## config.mk

```make
export PLATFORM = ihp-sg13g2
export DESIGN_NAME = encode_seq_flat
export DESIGN_NICKNAME = d
export VERILOG_FILES = /design/src/rtl/encode_seq_if.sv /design/src/rtl/encode_seq.sv /design/src/flat_wrapper.sv
export SDC_FILE = /design/constraint.sdc
export NUM_CORES = 1
export LEC_CHECK = 0
export ABC_AREA = 1
export BUFFER_PORTS_ARGS = -buffer_cell sg13g2_buf_2
export CAP_MARGIN = 20
export CELL_PAD_IN_SITES_DETAIL_PLACEMENT = 0
export CELL_PAD_IN_SITES_GLOBAL_PLACEMENT = 1
export CORE_ASPECT_RATIO = 0.6
export CORE_MARGIN = 35
export CORE_UTILIZATION = 49
export CTS_CLUSTER_SIZE = 6
export DETAILED_ROUTE_END_ITERATION = 12
export PLACE_DENSITY = 0.87
export SLEW_MARGIN = 25
export SYNTH_ARGS = -nofsm -noshare
export SYNTH_HDL_FRONTEND = slang
export SYNTH_SLANG_ARGS = --single-unit
```

## constraint.sdc

```tcl
create_clock -name clk -period 4.25 [get_ports clk]
set_clock_uncertainty 0.2 [all_clocks]
set_input_delay 0 -clock clk [delete_from_list [all_inputs] [get_ports clk]]
set_output_delay 0 -clock clk [all_outputs]
set_load 0.02 [all_outputs]
```

## src/rtl/encode_seq_if.sv

```systemverilog
// Token input and LZS beat output bundle between the match finder, the
// sequencer and the encode_out bit packer.
interface encode_seq_if;
    logic        tok_valid;
    logic        tok_ready;
    logic        tok_end;
    logic        tok_type;
    logic [7:0]  tok_lit;
    logic [10:0] tok_off;
    logic [10:0] tok_len;
    logic        cnt_output_enable;
    logic [12:0] cnt_output;
    logic [3:0]  cnt_len;
    logic        cnt_finish;

    // Token source that also observes the beat stream.
    modport master (
        output tok_valid, tok_end, tok_type, tok_lit, tok_off, tok_len,
        input  tok_ready, cnt_output_enable, cnt_output, cnt_len, cnt_finish
    );

    // The sequencer itself.
    modport slave (
        input  tok_valid, tok_end, tok_type, tok_lit, tok_off, tok_len,
        output tok_ready, cnt_output_enable, cnt_output, cnt_len, cnt_finish
    );
endinterface

```

## src/rtl/encode_seq.sv

```systemverilog
// LZS token-to-bitcode sequencer: turns literal/match/end tokens into
// variable-length code beats, appends the end marker, pads to PAD_W bits
// and then holds cnt_finish until reset.
module encode_seq #(
    parameter int PAD_W = 64
) (
    input  logic         clk,
    input  logic         rst,
    encode_seq_if.slave  bus
);
    localparam int BP_W = $clog2(PAD_W);

    typedef enum logic [2:0] {
        S_IDLE, S_HEAD, S_LEN, S_EXT, S_ENDM, S_PAD, S_DONE
    } state_t;

    state_t          r_state, w_state_next;
    logic            r_type;
    logic [7:0]      r_lit;
    logic [10:0]     r_off, r_len, r_rem;
    logic [BP_W-1:0] r_bitpos;

    logic            r_oe, r_finish;
    logic [12:0]     r_out;
    logic [3:0]      r_cnt_len;

    logic            w_beat_en, w_final, w_accept;
    logic [12:0]     w_beat_data;
    logic [3:0]      w_beat_len;
    logic [10:0]     w_rem_next;
    logic [10:0]     w_r;
    logic [BP_W:0]   w_need;
    logic [BP_W-1:0] w_bitpos_next;

    // Length residue above the 8-symbol base, and bits left to the pad boundary.
    assign w_r           = r_len - 11'd8;
    assign w_need        = (BP_W+1)'(PAD_W) - {1'b0, r_bitpos};
    assign w_bitpos_next = r_bitpos + BP_W'(w_beat_len);

    // A new token is taken while idle or on the last beat of the current one,
    // so back-to-back tokens never see an idle bubble.
    assign bus.tok_ready = (r_state == S_IDLE) || w_final;
    assign w_accept      = bus.tok_valid && bus.tok_ready;

    // Decode the beat for the current state.
    always_comb begin
        // NOTE: every output of a combinational block gets a default first,
        // otherwise any path that skips an assignment infers a latch.
        w_beat_en   = 1'b0;
        w_beat_data = 13'd0;
        w_beat_len  = 4'd0;
        w_final     = 1'b0;
        w_rem_next  = r_rem;
        unique case (r_state)
            S_HEAD: begin
                w_beat_en = 1'b1;
                if (!r_type) begin
                    w_beat_data = {5'd0, r_lit};
                    w_beat_len  = 4'd9;
                    w_final     = 1'b1;
                end else if (r_off < 11'd128) begin
                    w_beat_data = {4'd0, 2'b11, r_off[6:0]};
                    w_beat_len  = 4'd9;
                end else begin
                    w_beat_data = {2'b10, r_off};
                    w_beat_len  = 4'd13;
                end
            end
            S_LEN: begin
                w_beat_en = 1'b1;
                if (r_len < 11'd5) begin
                    w_beat_data = {11'd0, r_len[1:0] - 2'd2};
                    w_beat_len  = 4'd2;
                    w_final     = 1'b1;
                end else if (r_len < 11'd8) begin
                    w_beat_data = {9'd0, 2'b11, r_len[1:0] - 2'd1};
                    w_beat_len  = 4'd4;
                    w_final     = 1'b1;
                end else if (w_r < 11'd15) begin
                    w_beat_data = {5'd0, 4'hF, w_r[3:0]};
                    w_beat_len  = 4'd8;
                    w_final     = 1'b1;
                end else begin
                    w_beat_data = 13'h000F;
                    w_beat_len  = 4'd4;
                    w_rem_next  = w_r;
                end
            end
            S_EXT: begin
                w_beat_en  = 1'b1;
                w_beat_len = 4'd4;
                if (r_rem >= 11'd15) begin
                    w_beat_data = 13'h000F;
                    w_rem_next  = r_rem - 11'd15;
                end else begin
                    w_beat_data = {9'd0, r_rem[3:0]};
                    w_final     = 1'b1;
                end
            end
            S_ENDM: begin
                w_beat_en   = 1'b1;
                w_beat_data = 13'h0180;
                w_beat_len  = 4'd9;
            end
            S_PAD: begin
                w_beat_en  = 1'b1;
                w_beat_len = (w_need > (BP_W+1)'(15)) ? 4'd15 : w_need[3:0];
            end
            default: ;
        endcase
    end

    // Next-state selection; a final beat hands over directly to the next token.
    always_comb begin
        w_state_next = r_state;
        unique case (r_state)
            S_IDLE:         if (w_accept) w_state_next = bus.tok_end ? S_ENDM : S_HEAD;
            S_HEAD:         if (r_type) w_state_next = S_LEN;
            S_LEN:          if (!w_final) w_state_next = S_EXT;
            S_EXT:          w_state_next = S_EXT;
            S_ENDM, S_PAD:  w_state_next = (w_bitpos_next == '0) ? S_DONE : S_PAD;
            default:        w_state_next = S_DONE;
        endcase
        if (w_final)
            w_state_next = w_accept ? (bus.tok_end ? S_ENDM : S_HEAD) : S_IDLE;
    end

    // State, token capture, extension remainder and stream bit position.
    always_ff @(posedge clk or posedge rst) begin
        // NOTE: the reset is asynchronous, so it sits in the sensitivity list
        // and clears every register without waiting for a clock edge.
        if (rst) begin
            r_state  <= S_IDLE;
            r_type   <= 1'b0;
            r_lit    <= 8'd0;
            r_off    <= 11'd0;
            r_len    <= 11'd0;
            r_rem    <= 11'd0;
            r_bitpos <= '0;
        end else begin
            // NOTE: sequential state uses non-blocking assignments so every
            // register samples the pre-edge values of the others.
            r_state <= w_state_next;
            r_rem   <= w_rem_next;
            if (w_beat_en)
                r_bitpos <= w_bitpos_next;
            if (w_accept) begin
                r_type <= bus.tok_type;
                r_lit  <= bus.tok_lit;
                r_off  <= bus.tok_off;
                r_len  <= bus.tok_len;
            end
        end
    end

    // Registered beat outputs; data and length hold between beats.
    always_ff @(posedge clk or posedge rst) begin
        if (rst) begin
            r_oe      <= 1'b0;
            r_out     <= 13'd0;
            r_cnt_len <= 4'd0;
            r_finish  <= 1'b0;
        end else begin
            r_oe     <= w_beat_en;
            r_finish <= (r_state == S_DONE);
            if (w_beat_en) begin
                r_out     <= w_beat_data;
                r_cnt_len <= w_beat_len;
            end
        end
    end

    assign bus.cnt_output_enable = r_oe;
    assign bus.cnt_output        = r_out;
    assign bus.cnt_len           = r_cnt_len;
    assign bus.cnt_finish        = r_finish;
endmodule

```

## src/flat_wrapper.sv

```systemverilog
// flat-port wrapper written by rule: the top's interface ports become plain ports
module encode_seq_flat 
#(
    parameter int PAD_W = 64
)
  (clk, rst, bus_tok_valid, bus_tok_end, bus_tok_type, bus_tok_lit, bus_tok_off, bus_tok_len, bus_tok_ready, bus_cnt_output_enable, bus_cnt_output, bus_cnt_len, bus_cnt_finish);
  encode_seq_if bus_i ();
  input  logic clk;
  input  logic rst;
  input wire logic [$bits(bus_i.tok_valid)-1:0] bus_tok_valid;
  input wire logic [$bits(bus_i.tok_end)-1:0] bus_tok_end;
  input wire logic [$bits(bus_i.tok_type)-1:0] bus_tok_type;
  input wire logic [$bits(bus_i.tok_lit)-1:0] bus_tok_lit;
  input wire logic [$bits(bus_i.tok_off)-1:0] bus_tok_off;
  input wire logic [$bits(bus_i.tok_len)-1:0] bus_tok_len;
  output wire logic [$bits(bus_i.tok_ready)-1:0] bus_tok_ready;
  output wire logic [$bits(bus_i.cnt_output_enable)-1:0] bus_cnt_output_enable;
  output wire logic [$bits(bus_i.cnt_output)-1:0] bus_cnt_output;
  output wire logic [$bits(bus_i.cnt_len)-1:0] bus_cnt_len;
  output wire logic [$bits(bus_i.cnt_finish)-1:0] bus_cnt_finish;
  assign bus_i.tok_valid = bus_tok_valid;
  assign bus_i.tok_end = bus_tok_end;
  assign bus_i.tok_type = bus_tok_type;
  assign bus_i.tok_lit = bus_tok_lit;
  assign bus_i.tok_off = bus_tok_off;
  assign bus_i.tok_len = bus_tok_len;
  assign bus_tok_ready = bus_i.tok_ready;
  assign bus_cnt_output_enable = bus_i.cnt_output_enable;
  assign bus_cnt_output = bus_i.cnt_output;
  assign bus_cnt_len = bus_i.cnt_len;
  assign bus_cnt_finish = bus_i.cnt_finish;
  encode_seq #(.PAD_W(PAD_W)) u_core (.clk(clk), .rst(rst), .bus(bus_i));
endmodule
```

==> results of run 1 <==
## routing by layer
layer | vias to the layer above | GRT usage | wire [um]
Metal5 | - | 0 | 0
Metal4 | 0 | 0 | 346
Metal3 | 65 | 0.100 | 7160
Metal2 | 1438 | 0.128 | 7000
Metal1 | 1635 | - | -
## power by group through the flow
| stage | Combinational, uW | Clock, uW | Sequential [uW] |
|---|---|---|---|
| global route | 793 | 844 | 1450 |
| floorplan | 452 | 0 | 1420 |
| finish | 717 | 811 | 1420 |
| global placement | 655 | 0 | 1420 |
| CTS | 712 | 817 | 1420 |
| detailed placement | 661 | 0 | 1430 |
## Yosys cell counts (all sizes together)
cell    instances
a21o            6
a21oi          36
a221oi          5
a22oi           3
buf            10
dfrbpq         69
inv            54
mux2           19
nand2          65
nand2b          5
nand3          19
nand4           7
nor2           47
nor2b           6
nor3            7
nor4            1
o21ai          32
tielo           1
xnor2           8
xor2            3
## kinds of logic after synthesis
logic type | Yosys count | share of synthesized area
AND/OR/NAND/NOR | 157 | 0.203
AO/OA/AOI/OAI | 82 | 0.126
flip-flops | 69 | 0.530
buffers and inverters | 64 | 0.0609
multiplexers | 19 | 0.0540
XOR/XNOR | 11 | 0.0250
other | 1 | 0.00114
## critical path, cell delays in order, from the launching register on
cell,delay [ps]
dfrbpq_1,210
nand2_1,80
nor2_1,90
nand2_1,50
nand2b_1,100
nor2_1,70
inv_1,70
nor2_2,80
inv_1,60
nor3_2,110
nand2_1,120
inv_1,60
nand3_1,70
nand2_1,70
nor2_2,70
nand2_2,70
nand2_1,160
buf_1,180
buf_1,180
nor2_1,110
a21oi_1,50
dlygate4sd3_1,390
## metrics by stage
step / power [uW] / setup WS [ps] / area [sq um]
2_1_floorplan: 1870 / 2330 / 6380
3_3_place_gp: 2080 / 1840 / 6940
3_5_place_dp: 2090 / 1660 / 6940
4_1_cts: 2950 / 1490 / 8380
5_1_grt: 3080 / 1240 / 8380
6_report: 2950 / 1470 / 8380
## area by class of cell
class                      count  area (sq um)  share of cell area
tie                            1          7.26            0.000866
timing repair buffer         115          1280               0.153
inverter                      54           299              0.0357
sequential                    69          3380               0.403
multi-input combinational    269          2600               0.311
clock buffer                  17           749              0.0894
clock inverter                11          59.9             0.00714
## worst paths after layout
path / end / cells after the start
min: u_core.r_lit[2]$_DFFE_PP0P_ / 4
max: u_core.r_len[2]$_DFFE_PP0P_ / 21
min in group asynchronous: u_core.r_lit[3]$_DFFE_PP0P_ / 3
min reg2reg: u_core.r_rem[9]$_DFFE_PP0P_ / 2
max reg2reg: u_core.r_len[2]$_DFFE_PP0P_ / 21
max in group asynchronous: u_core.bus.cnt_len[1]$_DFFE_PP0P_ / 6
## state kept, by name, indices dropped and copies added, names as in the netlist
| register | count |
|---|---|
| u_core.bus.cnt_output | 12 |
| u_core.r_len | 11 |
| u_core.r_off | 11 |
| u_core.r_rem | 11 |
| u_core.r_lit | 8 |
| u_core.r_bitpos | 6 |
| u_core.bus.cnt_len | 4 |
| u_core.r_state | 3 |
| u_core.bus.cnt_finish | 1 |
| u_core.bus.cnt_output_enable | 1 |
| u_core.r_type | 1 |
==> qor.yml, run 1 <==
cts:
  clk_latency_ps: 290
  root_buffer: "buf_8"
  clock_path_buffers: 2
  clk_pin_slew_worst_paths_ps: 30
  cts_tree: "done"
  clock-sinks: 69
  cts-htree-levels: 4
  cts-buffers-inserted: 17
  cts-resized-gates: 0
  cts_hold_buf: 39
  cts_setup_buffers: 0
power:
  p_comb_frac: 0.243
  internal-power_uw: 2160
  power_leakage_uw: 0.314
  switching_share: 0.268
  powerDensity_mw_per_mm2: 352
  switching_power_uw: 790
  ir_drop_v: 0.00384
  pwr-share-seq: 0.482
  p_clk_frac: 0.275
die:
  ios: 55
  die-area_sq_mm: 0.0344
  fp.coreArea_sq_mm: 0.0122
  chipHeight_um: 158
  initial_core_util: 0.522
  rows: 22
  dieWidth_um: 217
  n_tap_cell: 0
global_routing:
  grt_pass1_vias: 3295
  grt_max_degree: 17
  grt_usage: 0.0562
  overflow: 0
  antenna_found_initial: 0
  grt_pass1_wl_mm: 21.7
logic_synthesis:
  netlist_area_sq_mm: 0.00638
  yosysSeqAreaShare: 0.530
  syn_inst: 403
  netlist.area_leader.share: 0.530
  yosys_warnings: 1
  yosys.area.top_type: "dfrbpq_1"
  ys_ff_latch: 69
  synth_fp_nets: 438
  synth_cell_types: 29
  synth.avg_cell_area_sq_um: 15.8
  synthTopCellsByArea: "dfrbpq_1 (53%), nand2_1 (6.6%), mux2_1 (5.4%), nor2_1 (5.0%), a21oi_1 (5.0%)"
setup_path:
  r2r_slack_ps: 1470
  arrival_ps: 2750
  crit_path_end_kind: "flip-flop"
  cp-startpoint: "u_core.r_rem[1]$_DFFE_PP0P_"
  crit_required_ps: 4220
  reg2reg_from: "u_core.r_rem[1]$_DFFE_PP0P_"
  crit_fanout: 8
  path_class: "flip-flop to flip-flop"
  cp-start-kind: "flip-flop"
timing:
  hold_viol: 0
  max_freq_mhz: 359
  slew_violations: 0
  worst_slew_pin_slew_ps: 383
  drv_fanout: 1
  min_period_over_period: 0.655
  period_minus_slack_ps: 2780
  fin_hold_ws_ps: 48.1
  setup_violations: 0
  rsz0062_at_grt: "false"
  setup-tns-final_ps: 0
  slew_headroom: 0.847
hold_path:
  min_from: "bus_tok_lit[2]"
  hp-class: "input pin to flip-flop"
placement:
  placed_cells: 469
  hpwlAfterDp_mm: 10.7
  gp_congestion: 0.514
  io_buffers: 53
final_layout:
  final_cell_mix: "dfrbpq_1 (69), inv_1 (62), nand2_1 (58)"
  area_growth_pct: 31.4
  fillCellCount: 543
  fin_cells: 536
  final_common_cell: "dfrbpq_1"
  fin_util: 0.686
  n_antenna_cell: 0
  nets: 562
  drive_gt1_frac: 0.164
detailed_routing:
  drt_first_iter_violations: 193
  via_per_inst: 5.85
  wl_mm: 14.5
  vias: 3138
  wl_per_cell_um: 27.1
  drtPass1Iterations: 5
  ant_nets: 0
  drc_errors: 0
outcome:
  failed_checks: "max-fanout violations"
  status: "complete, but fails checks"
job:
  drv_cap: 0
Power figures use the tool's default switching activity.
==> run 2: changes to the inputs <==
Settings changed: CORE_UTILIZATION 49 to 45, PLACE_DENSITY 0.87 to 0.81.
Clock period 4.25 ns to 2.7 ns, I/O delays scaled along.
==> run 2 against run 1 <==
Global-route usage fell by 0.31 points. The flow still finishes with violations (max-fanout violations). Cell count grew 0.56%. Critical path depth is 2 lower. Total power rose by 56%. Sequential power is 58% higher. Largest power group unchanged. Wire length about the same. Worst hold slack worse by 4.4 ps.
==> qor.yml, run 2 (synthesis results as in run 1) <==
outcome:
  status: "complete, but fails checks"  # unchanged
  failed_checks: "max-fanout violations"  # unchanged
detailed_routing:
  wl_metal2_mm: 6.82  # was 7.00 mm
  vias: 3136  # was 3138
  wl_metal3_mm: 7.41  # was 7.16 mm
  drtPass1Iterations: 4  # was 5
  drt_first_iter_violations: 123  # was 193
  wl_mm: 14.5  # about the same
  dr_wl_metal4_um: 268  # was 346 um
  wl_per_cell_um: 26.9  # was 27.1 um
  via_per_inst: 5.82  # was 5.85
  ant_nets: 0  # unchanged
  drc_errors: 0  # unchanged
setup_path:
  ff2ff_path_depth: 19  # was 21
  crit_fanout: 4  # was 8
  r2r_end: "u_core.r_state[2]$_DFFE_PP0P_"  # was u_core.r_len[2]$_DFFE_PP0P_
  crit_path_end_kind: "flip-flop"  # unchanged
  path_class: "flip-flop to flip-flop"  # unchanged
  reg2reg_from: "u_core.r_rem[1]$_DFFE_PP0P_"  # unchanged
  crit_required_ps: 2670  # was 4220 ps
  arrival_ps: 2530  # was 2750 ps
  r2r_slack_ps: 140  # was 1470 ps
  cp-start-kind: "flip-flop"  # unchanged
timing:
  timing.final.ws_setup_ps: 143  # was 1470 ps
  hold_viol: 0  # unchanged
  slew_headroom: 0.877  # was 0.847
  min_period_over_period: 0.947  # was 0.655
  period_minus_slack_ps: 2560  # was 2780 ps
  max_freq_mhz: 391  # was 359 MHz
  setup_violations: 0  # unchanged
  drv_fanout: 1  # unchanged
  worst_slew_pin_slew_ps: 309  # was 383 ps
  slew_violations: 0  # unchanged
  fin_hold_ws_ps: 43.8  # was 48.1 ps
placement:
  dpl_cell_area_sq_mm: 0.00697  # was 0.00694 sq mm
  placed_cells: 471  # was 469
  post-place-ws_ps: 313  # was 1660 ps
  gp_congestion: 0.511  # was 0.514
  hpwlAfterDp_mm: 11.0  # was 10.7 mm
  io_buffers: 53  # unchanged
power:
  total_power_uw: 4620  # was 2950 uW
  power_leakage_uw: 0.381  # was 0.314 uW
  powerDensity_mw_per_mm2: 548  # was 352 mW/mm^2
  ir_drop_v: 0.0143  # was 0.00384 V
global_routing:
  antenna_found_initial: 0  # unchanged
  grt_pass1_vias: 3305  # was 3295
  overflow: 0  # unchanged
  grt_max_degree: 17  # unchanged
  grt_pass1_wl_mm: 22.1  # was 21.7 mm
  grt_usage: 0.0531  # was 0.0562
hold_path:
  min_to: "u_core.r_lit[3]$_DFFE_PP0P_"  # was u_core.r_lit[2]$_DFFE_PP0P_
  whs_path_depth: 4  # unchanged
  min_from: "bus_tok_lit[3]"  # was bus_tok_lit[2]
  hp-class: "input pin to flip-flop"  # unchanged
cts:
  cts_tree: "done"  # unchanged
  clock-sinks: 69  # unchanged
  clk_pin_slew_worst_paths_ps: 30  # about the same
  clk_latency_ps: 300  # was 290 ps
  clock_path_buffers: 2  # unchanged
  cts-buffers-inserted: 17  # unchanged
  cts-htree-levels: 4  # unchanged
  root_buffer: "buf_8"  # unchanged
final_layout:
  fin_cells: 539  # was 536
  n_antenna_cell: 0  # unchanged
  area_growth_pct: 32.0  # was 31.4%
  final_cell_mix: "dfrbpq_1 (68), inv_1 (62), nand2_1 (57)"  # was dfrbpq_1 (69), inv_1 (62), nand2_1 (58)
  final_common_cell: "dfrbpq_1"  # unchanged
  nets: 565  # was 562
  largest_register_ffs: 12  # unchanged
  fillCellCount: 640  # was 543
  drive_gt1_frac: 0.178  # was 0.164
  stdcell_area_sq_mm: 0.00842  # was 0.00838 sq mm
die:
  initial_core_util: 0.478  # was 0.522
  n_tap_cell: 0  # unchanged
  rows: 23  # was 22
  die-area_sq_mm: 0.0363  # was 0.0344 sq mm
  dieWidth_um: 224  # was 217 um
  ios: 55  # unchanged
  fp.coreArea_sq_mm: 0.0134  # was 0.0122 sq mm
  chipHeight_um: 162  # was 158 um
job:
  drv_cap: 0  # unchanged
run 2: routing by layer:
metal   up-vias  part of all wire  track usage
Metal1     1644                 -            -
Metal2     1422              0.47        0.115
Metal3       68              0.51       0.0992
Metal4        2             0.018            0
Metal5        -           0.00028            0
run 2: repair_timing:
item,CTS,global route
hold buffers,38,0
endpoints found under the setup margin,0,3
gates resized for setup,0,4
setup buffers,0,2
endpoints found under the hold margin,38,0
run 2: stage by stage:
stage	setup TNS [ps]	util
finish	0	0.631
global route	-8.84	0.631
CTS	0	0.629
detailed placement	0	0.522
global placement	0	0.522
floorplan	0	-
run 2: critical path: stages (launching register included):
cell and delay, ps:
dfrbpq_1 210, nand2_1 80, nor2_2 80, nand2_1 40
nand2b_1 100, nor2_1 70, inv_1 70, nor2_2 80
inv_1 60, nor3_2 120, nand2_2 90, inv_1 60
nand3_1 70, nand2_1 70, nor2_2 70, nor2b_2 70
o21ai_1 60, dlygate4sd3_1 400, a21oi_1 70, dlygate4sd3_1 370
run 2: worst max-delay path by stage:
stage | startpoint | end | cells past startpoint
2_1_floorplan | u_core.r_rem[0]$_DFFE_PP0P_ | u_core.r_off[7]$_DFFE_PP0P_ | 19
3_3_place_gp | u_core.r_rem[0]$_DFFE_PP0P_ | u_core.r_len[3]$_DFFE_PP0P_ | 20
3_5_place_dp | u_core.r_rem[0]$_DFFE_PP0P_ | u_core.r_len[3]$_DFFE_PP0P_ | 20
4_1_cts | u_core.r_rem[0]$_DFFE_PP0P_ | u_core.r_state[2]$_DFFE_PP0P_ | 19
5_1_grt | u_core.r_rem[1]$_DFFE_PP0P_ | u_core.r_state[2]$_DFFE_PP0P_ | 19
6_report | u_core.r_rem[1]$_DFFE_PP0P_ | u_core.r_state[2]$_DFFE_PP0P_ | 19
run 2: report_power, final:
part / switching (uW) / internal (uW)
Combinational: 633 / 472
Clock: 370 / 897
Sequential: 229 / 2020
run 2: cell type report:
cell class	count	area [sq um]	area share
Clock buffer	17	749	0.0890
Clock inverter	11	59.9	0.00711
Inverter	54	299	0.0355
Multi-Input combinational cell	269	2610	0.310
Sequential cell	69	3380	0.402
Tie cell	1	7.26	0.000862
Timing Repair Buffer	118	1310	0.156
==> run 3: changes to the inputs <==
Settings changed: CAP_MARGIN 20 to 5, REMOVE_ABC_BUFFERS set to 1.
==> run 3 against run 2 <==
The flow still finishes with violations (max-fanout violations). Combinational power about the same. Setup slack better by 18 ps. Die area unchanged. Sequential power about the same. Fmax up 0.71%. Global-route usage down 0.31 points. First-iteration DRC count down 18%. Count of clock-buffer cells in the layout unchanged. Total power up 0.34%. Final area up 0.90%. Critical path type unchanged. Largest cell class unchanged. Highest routed layer is now Metal4.
==> qor.yml, run 3 (synthesis results as in run 1) <==
placement:
  placed_cells: 473  # was 471
  post-place-ws_ps: 328  # was 313 ps
  dpl_cell_area_sq_mm: 0.00697  # about the same
  gp_congestion: 0.515  # was 0.511
  hpwlAfterDp_mm: 10.6  # was 11.0 mm
  io_buffers: 53  # unchanged
timing:
  worst_slew_pin_slew_ps: 290  # was 309 ps
  min_period_over_period: 0.940  # was 0.947
  setup-tns-final_ps: 0  # unchanged
  hold_viol: 0  # unchanged
  max_freq_mhz: 394  # was 391 MHz
  slew_violations: 0  # unchanged
  setup_violations: 0  # unchanged
  slew_headroom: 0.884  # was 0.877
  drv_fanout: 1  # unchanged
  period_minus_slack_ps: 2540  # was 2560 ps
  timing.final.ws_setup_ps: 161  # was 143 ps
detailed_routing:
  drc_errors: 0  # unchanged
  vias: 3071  # was 3136
  drtPass1Iterations: 4  # unchanged
  drt_first_iter_violations: 101  # was 123
  ant_nets: 0  # unchanged
  wl_mm: 13.7  # was 14.5 mm
  wl_per_cell_um: 25.1  # was 26.9 um
  via_per_inst: 5.63  # was 5.82
final_layout:
  fin_cells: 545  # was 539
  fillCellCount: 686  # was 640
  final_cell_mix: "dfrbpq_1 (66), inv_1 (60), nand2_1 (54), buf_2 (54), nor2_1 (42)"  # was dfrbpq_1 (68), inv_1 (62), nand2_1 (57)
  stdcell_area_sq_mm: 0.00850  # was 0.00842 sq mm
  drive_gt1_frac: 0.185  # was 0.178
  area_growth_pct: 33.2  # was 32.0%
  largest_register_ffs: 12  # unchanged
  final_common_cell: "dfrbpq_1"  # unchanged
  nets: 571  # was 565
  n_antenna_cell: 0  # unchanged
global_routing:
  grt_pass1_wl_mm: 21.1  # was 22.1 mm
  overflow: 0  # unchanged
  grt_usage: 0.0500  # was 0.0531
  grt_max_degree: 17  # unchanged
  grt_pass1_vias: 3276  # was 3305
  antenna_found_initial: 0  # unchanged
cts:
  clk_latency_ps: 290  # was 300 ps
  cts_tree: "done"  # unchanged
  clock-sinks: 69  # unchanged
  clk_pin_slew_worst_paths_ps: 30  # about the same
  clock_path_buffers: 2  # unchanged
  cts-htree-levels: 4  # unchanged
  root_buffer: "buf_8"  # unchanged
  cts-buffers-inserted: 17  # unchanged
setup_path:
  arrival_ps: 2500  # was 2530 ps
  crit_path_end_kind: "flip-flop"  # unchanged
  crit_fanout: 6  # was 4
  path_class: "flip-flop to flip-flop"  # unchanged
  cp-start-kind: "flip-flop"  # unchanged
  crit_required_ps: 2670  # about the same
power:
  ir_drop_v: 0.00763  # was 0.0143 V
  power_leakage_uw: 0.366  # was 0.381 uW
  powerDensity_mw_per_mm2: 545  # was 548 mW/mm^2
  total_power_uw: 4630  # was 4620 uW
outcome:
  failed_checks: "max-fanout violations"  # unchanged
  status: "complete, but fails checks"  # unchanged
die:
  rows: 23  # unchanged
  fp.coreArea_sq_mm: 0.0134  # unchanged
  chipHeight_um: 162  # unchanged
  dieWidth_um: 224  # unchanged
  initial_core_util: 0.478  # unchanged
  die-area_sq_mm: 0.0363  # unchanged
  n_tap_cell: 0  # unchanged
  ios: 55  # unchanged
hold_path:
  hp-class: "input pin to flip-flop"  # unchanged
job:
  drv_cap: 0  # unchanged
## run 3: worst max-delay path: stages (launching register included)
cell,delay (ps)
dfrbpq_2,210
nand2_2,50
nor2_2,60
nand2_1,40
nand2b_1,100
nor2_2,70
inv_2,50
nor2_2,80
inv_1,60
nor3_2,140
nand2_2,90
inv_1,50
nand3_1,80
nand2_2,50
nor2_2,60
nand2_2,60
nand2_2,90
nor2_1,60
dlygate4sd3_1,370
a21oi_1,40
dlygate4sd3_1,390
## run 3: what timing repair did
item / in CTS / in global routing
resized for setup: 0 / 11
setup buffers: 0 / 4
endpoints found under the hold margin: 45 / 0
hold buffers: 40 / 0
endpoints found under the setup margin: 0 / 4
## run 3: final timing paths
| path | slack (ps) | cells after the start | end | from |
|---|---|---|---|---|
| hold / removal | 50 | 4 | u_core.r_lit[1]$_DFFE_PP0P_ | bus_tok_lit[1] |
| max in group asynchronous | 1530 | 5 | u_core.r_bitpos[3]$_DFFE_PP0P_ | rst |
| min in group asynchronous | 180 | 3 | u_core.bus.cnt_output[3]$_DFFE_PP0P_ | rst |
| hold reg to reg | 90 | 2 | u_core.r_lit[1]$_DFFE_PP0P_ | u_core.r_lit[1]$_DFFE_PP0P_ |
| setup reg to reg | 160 | 20 | u_core.r_len[5]$_DFFE_PP0P_ | u_core.r_rem[0]$_DFFE_PP0P_ |
| setup / recovery | 160 | 20 | u_core.r_len[5]$_DFFE_PP0P_ | u_core.r_rem[0]$_DFFE_PP0P_ |
## run 3: stage by stage
stage	hold slack, ps	utilization
after floorplan	-89.9	-
after global placement	-23.1	0.522
after detailed placement	-21.1	0.522
after CTS	32.7	0.631
after global routing	37.3	0.636
final	48.5	0.636
## run 3: final cells by class
| type | instances | area [sq um] | area share |
|---|---|---|---|
| multi-input combinational | 269 | 2630 | 0.309 |
| inverter | 54 | 303 | 0.0357 |
| clock inverter | 11 | 59.9 | 0.00705 |
| timing repair buffer | 124 | 1370 | 0.161 |
| sequential | 69 | 3390 | 0.398 |
| clock buffer | 17 | 749 | 0.0882 |
| tie | 1 | 7.26 | 0.000854 |
## run 3: per-layer routing
layer	vias to the layer above	track usage	wire length, um
Metal1	1652	-	-
Metal3	23	0.0946	7100
Metal5	-	0	0
Metal2	1396	0.106	6490
Metal4	0	0	85
## run 3: report_power, final
part	switching, uW	internal [uW]	total (uW)
sequential	220	2020	2240
combinational	636	497	1130
clock	364	897	1260
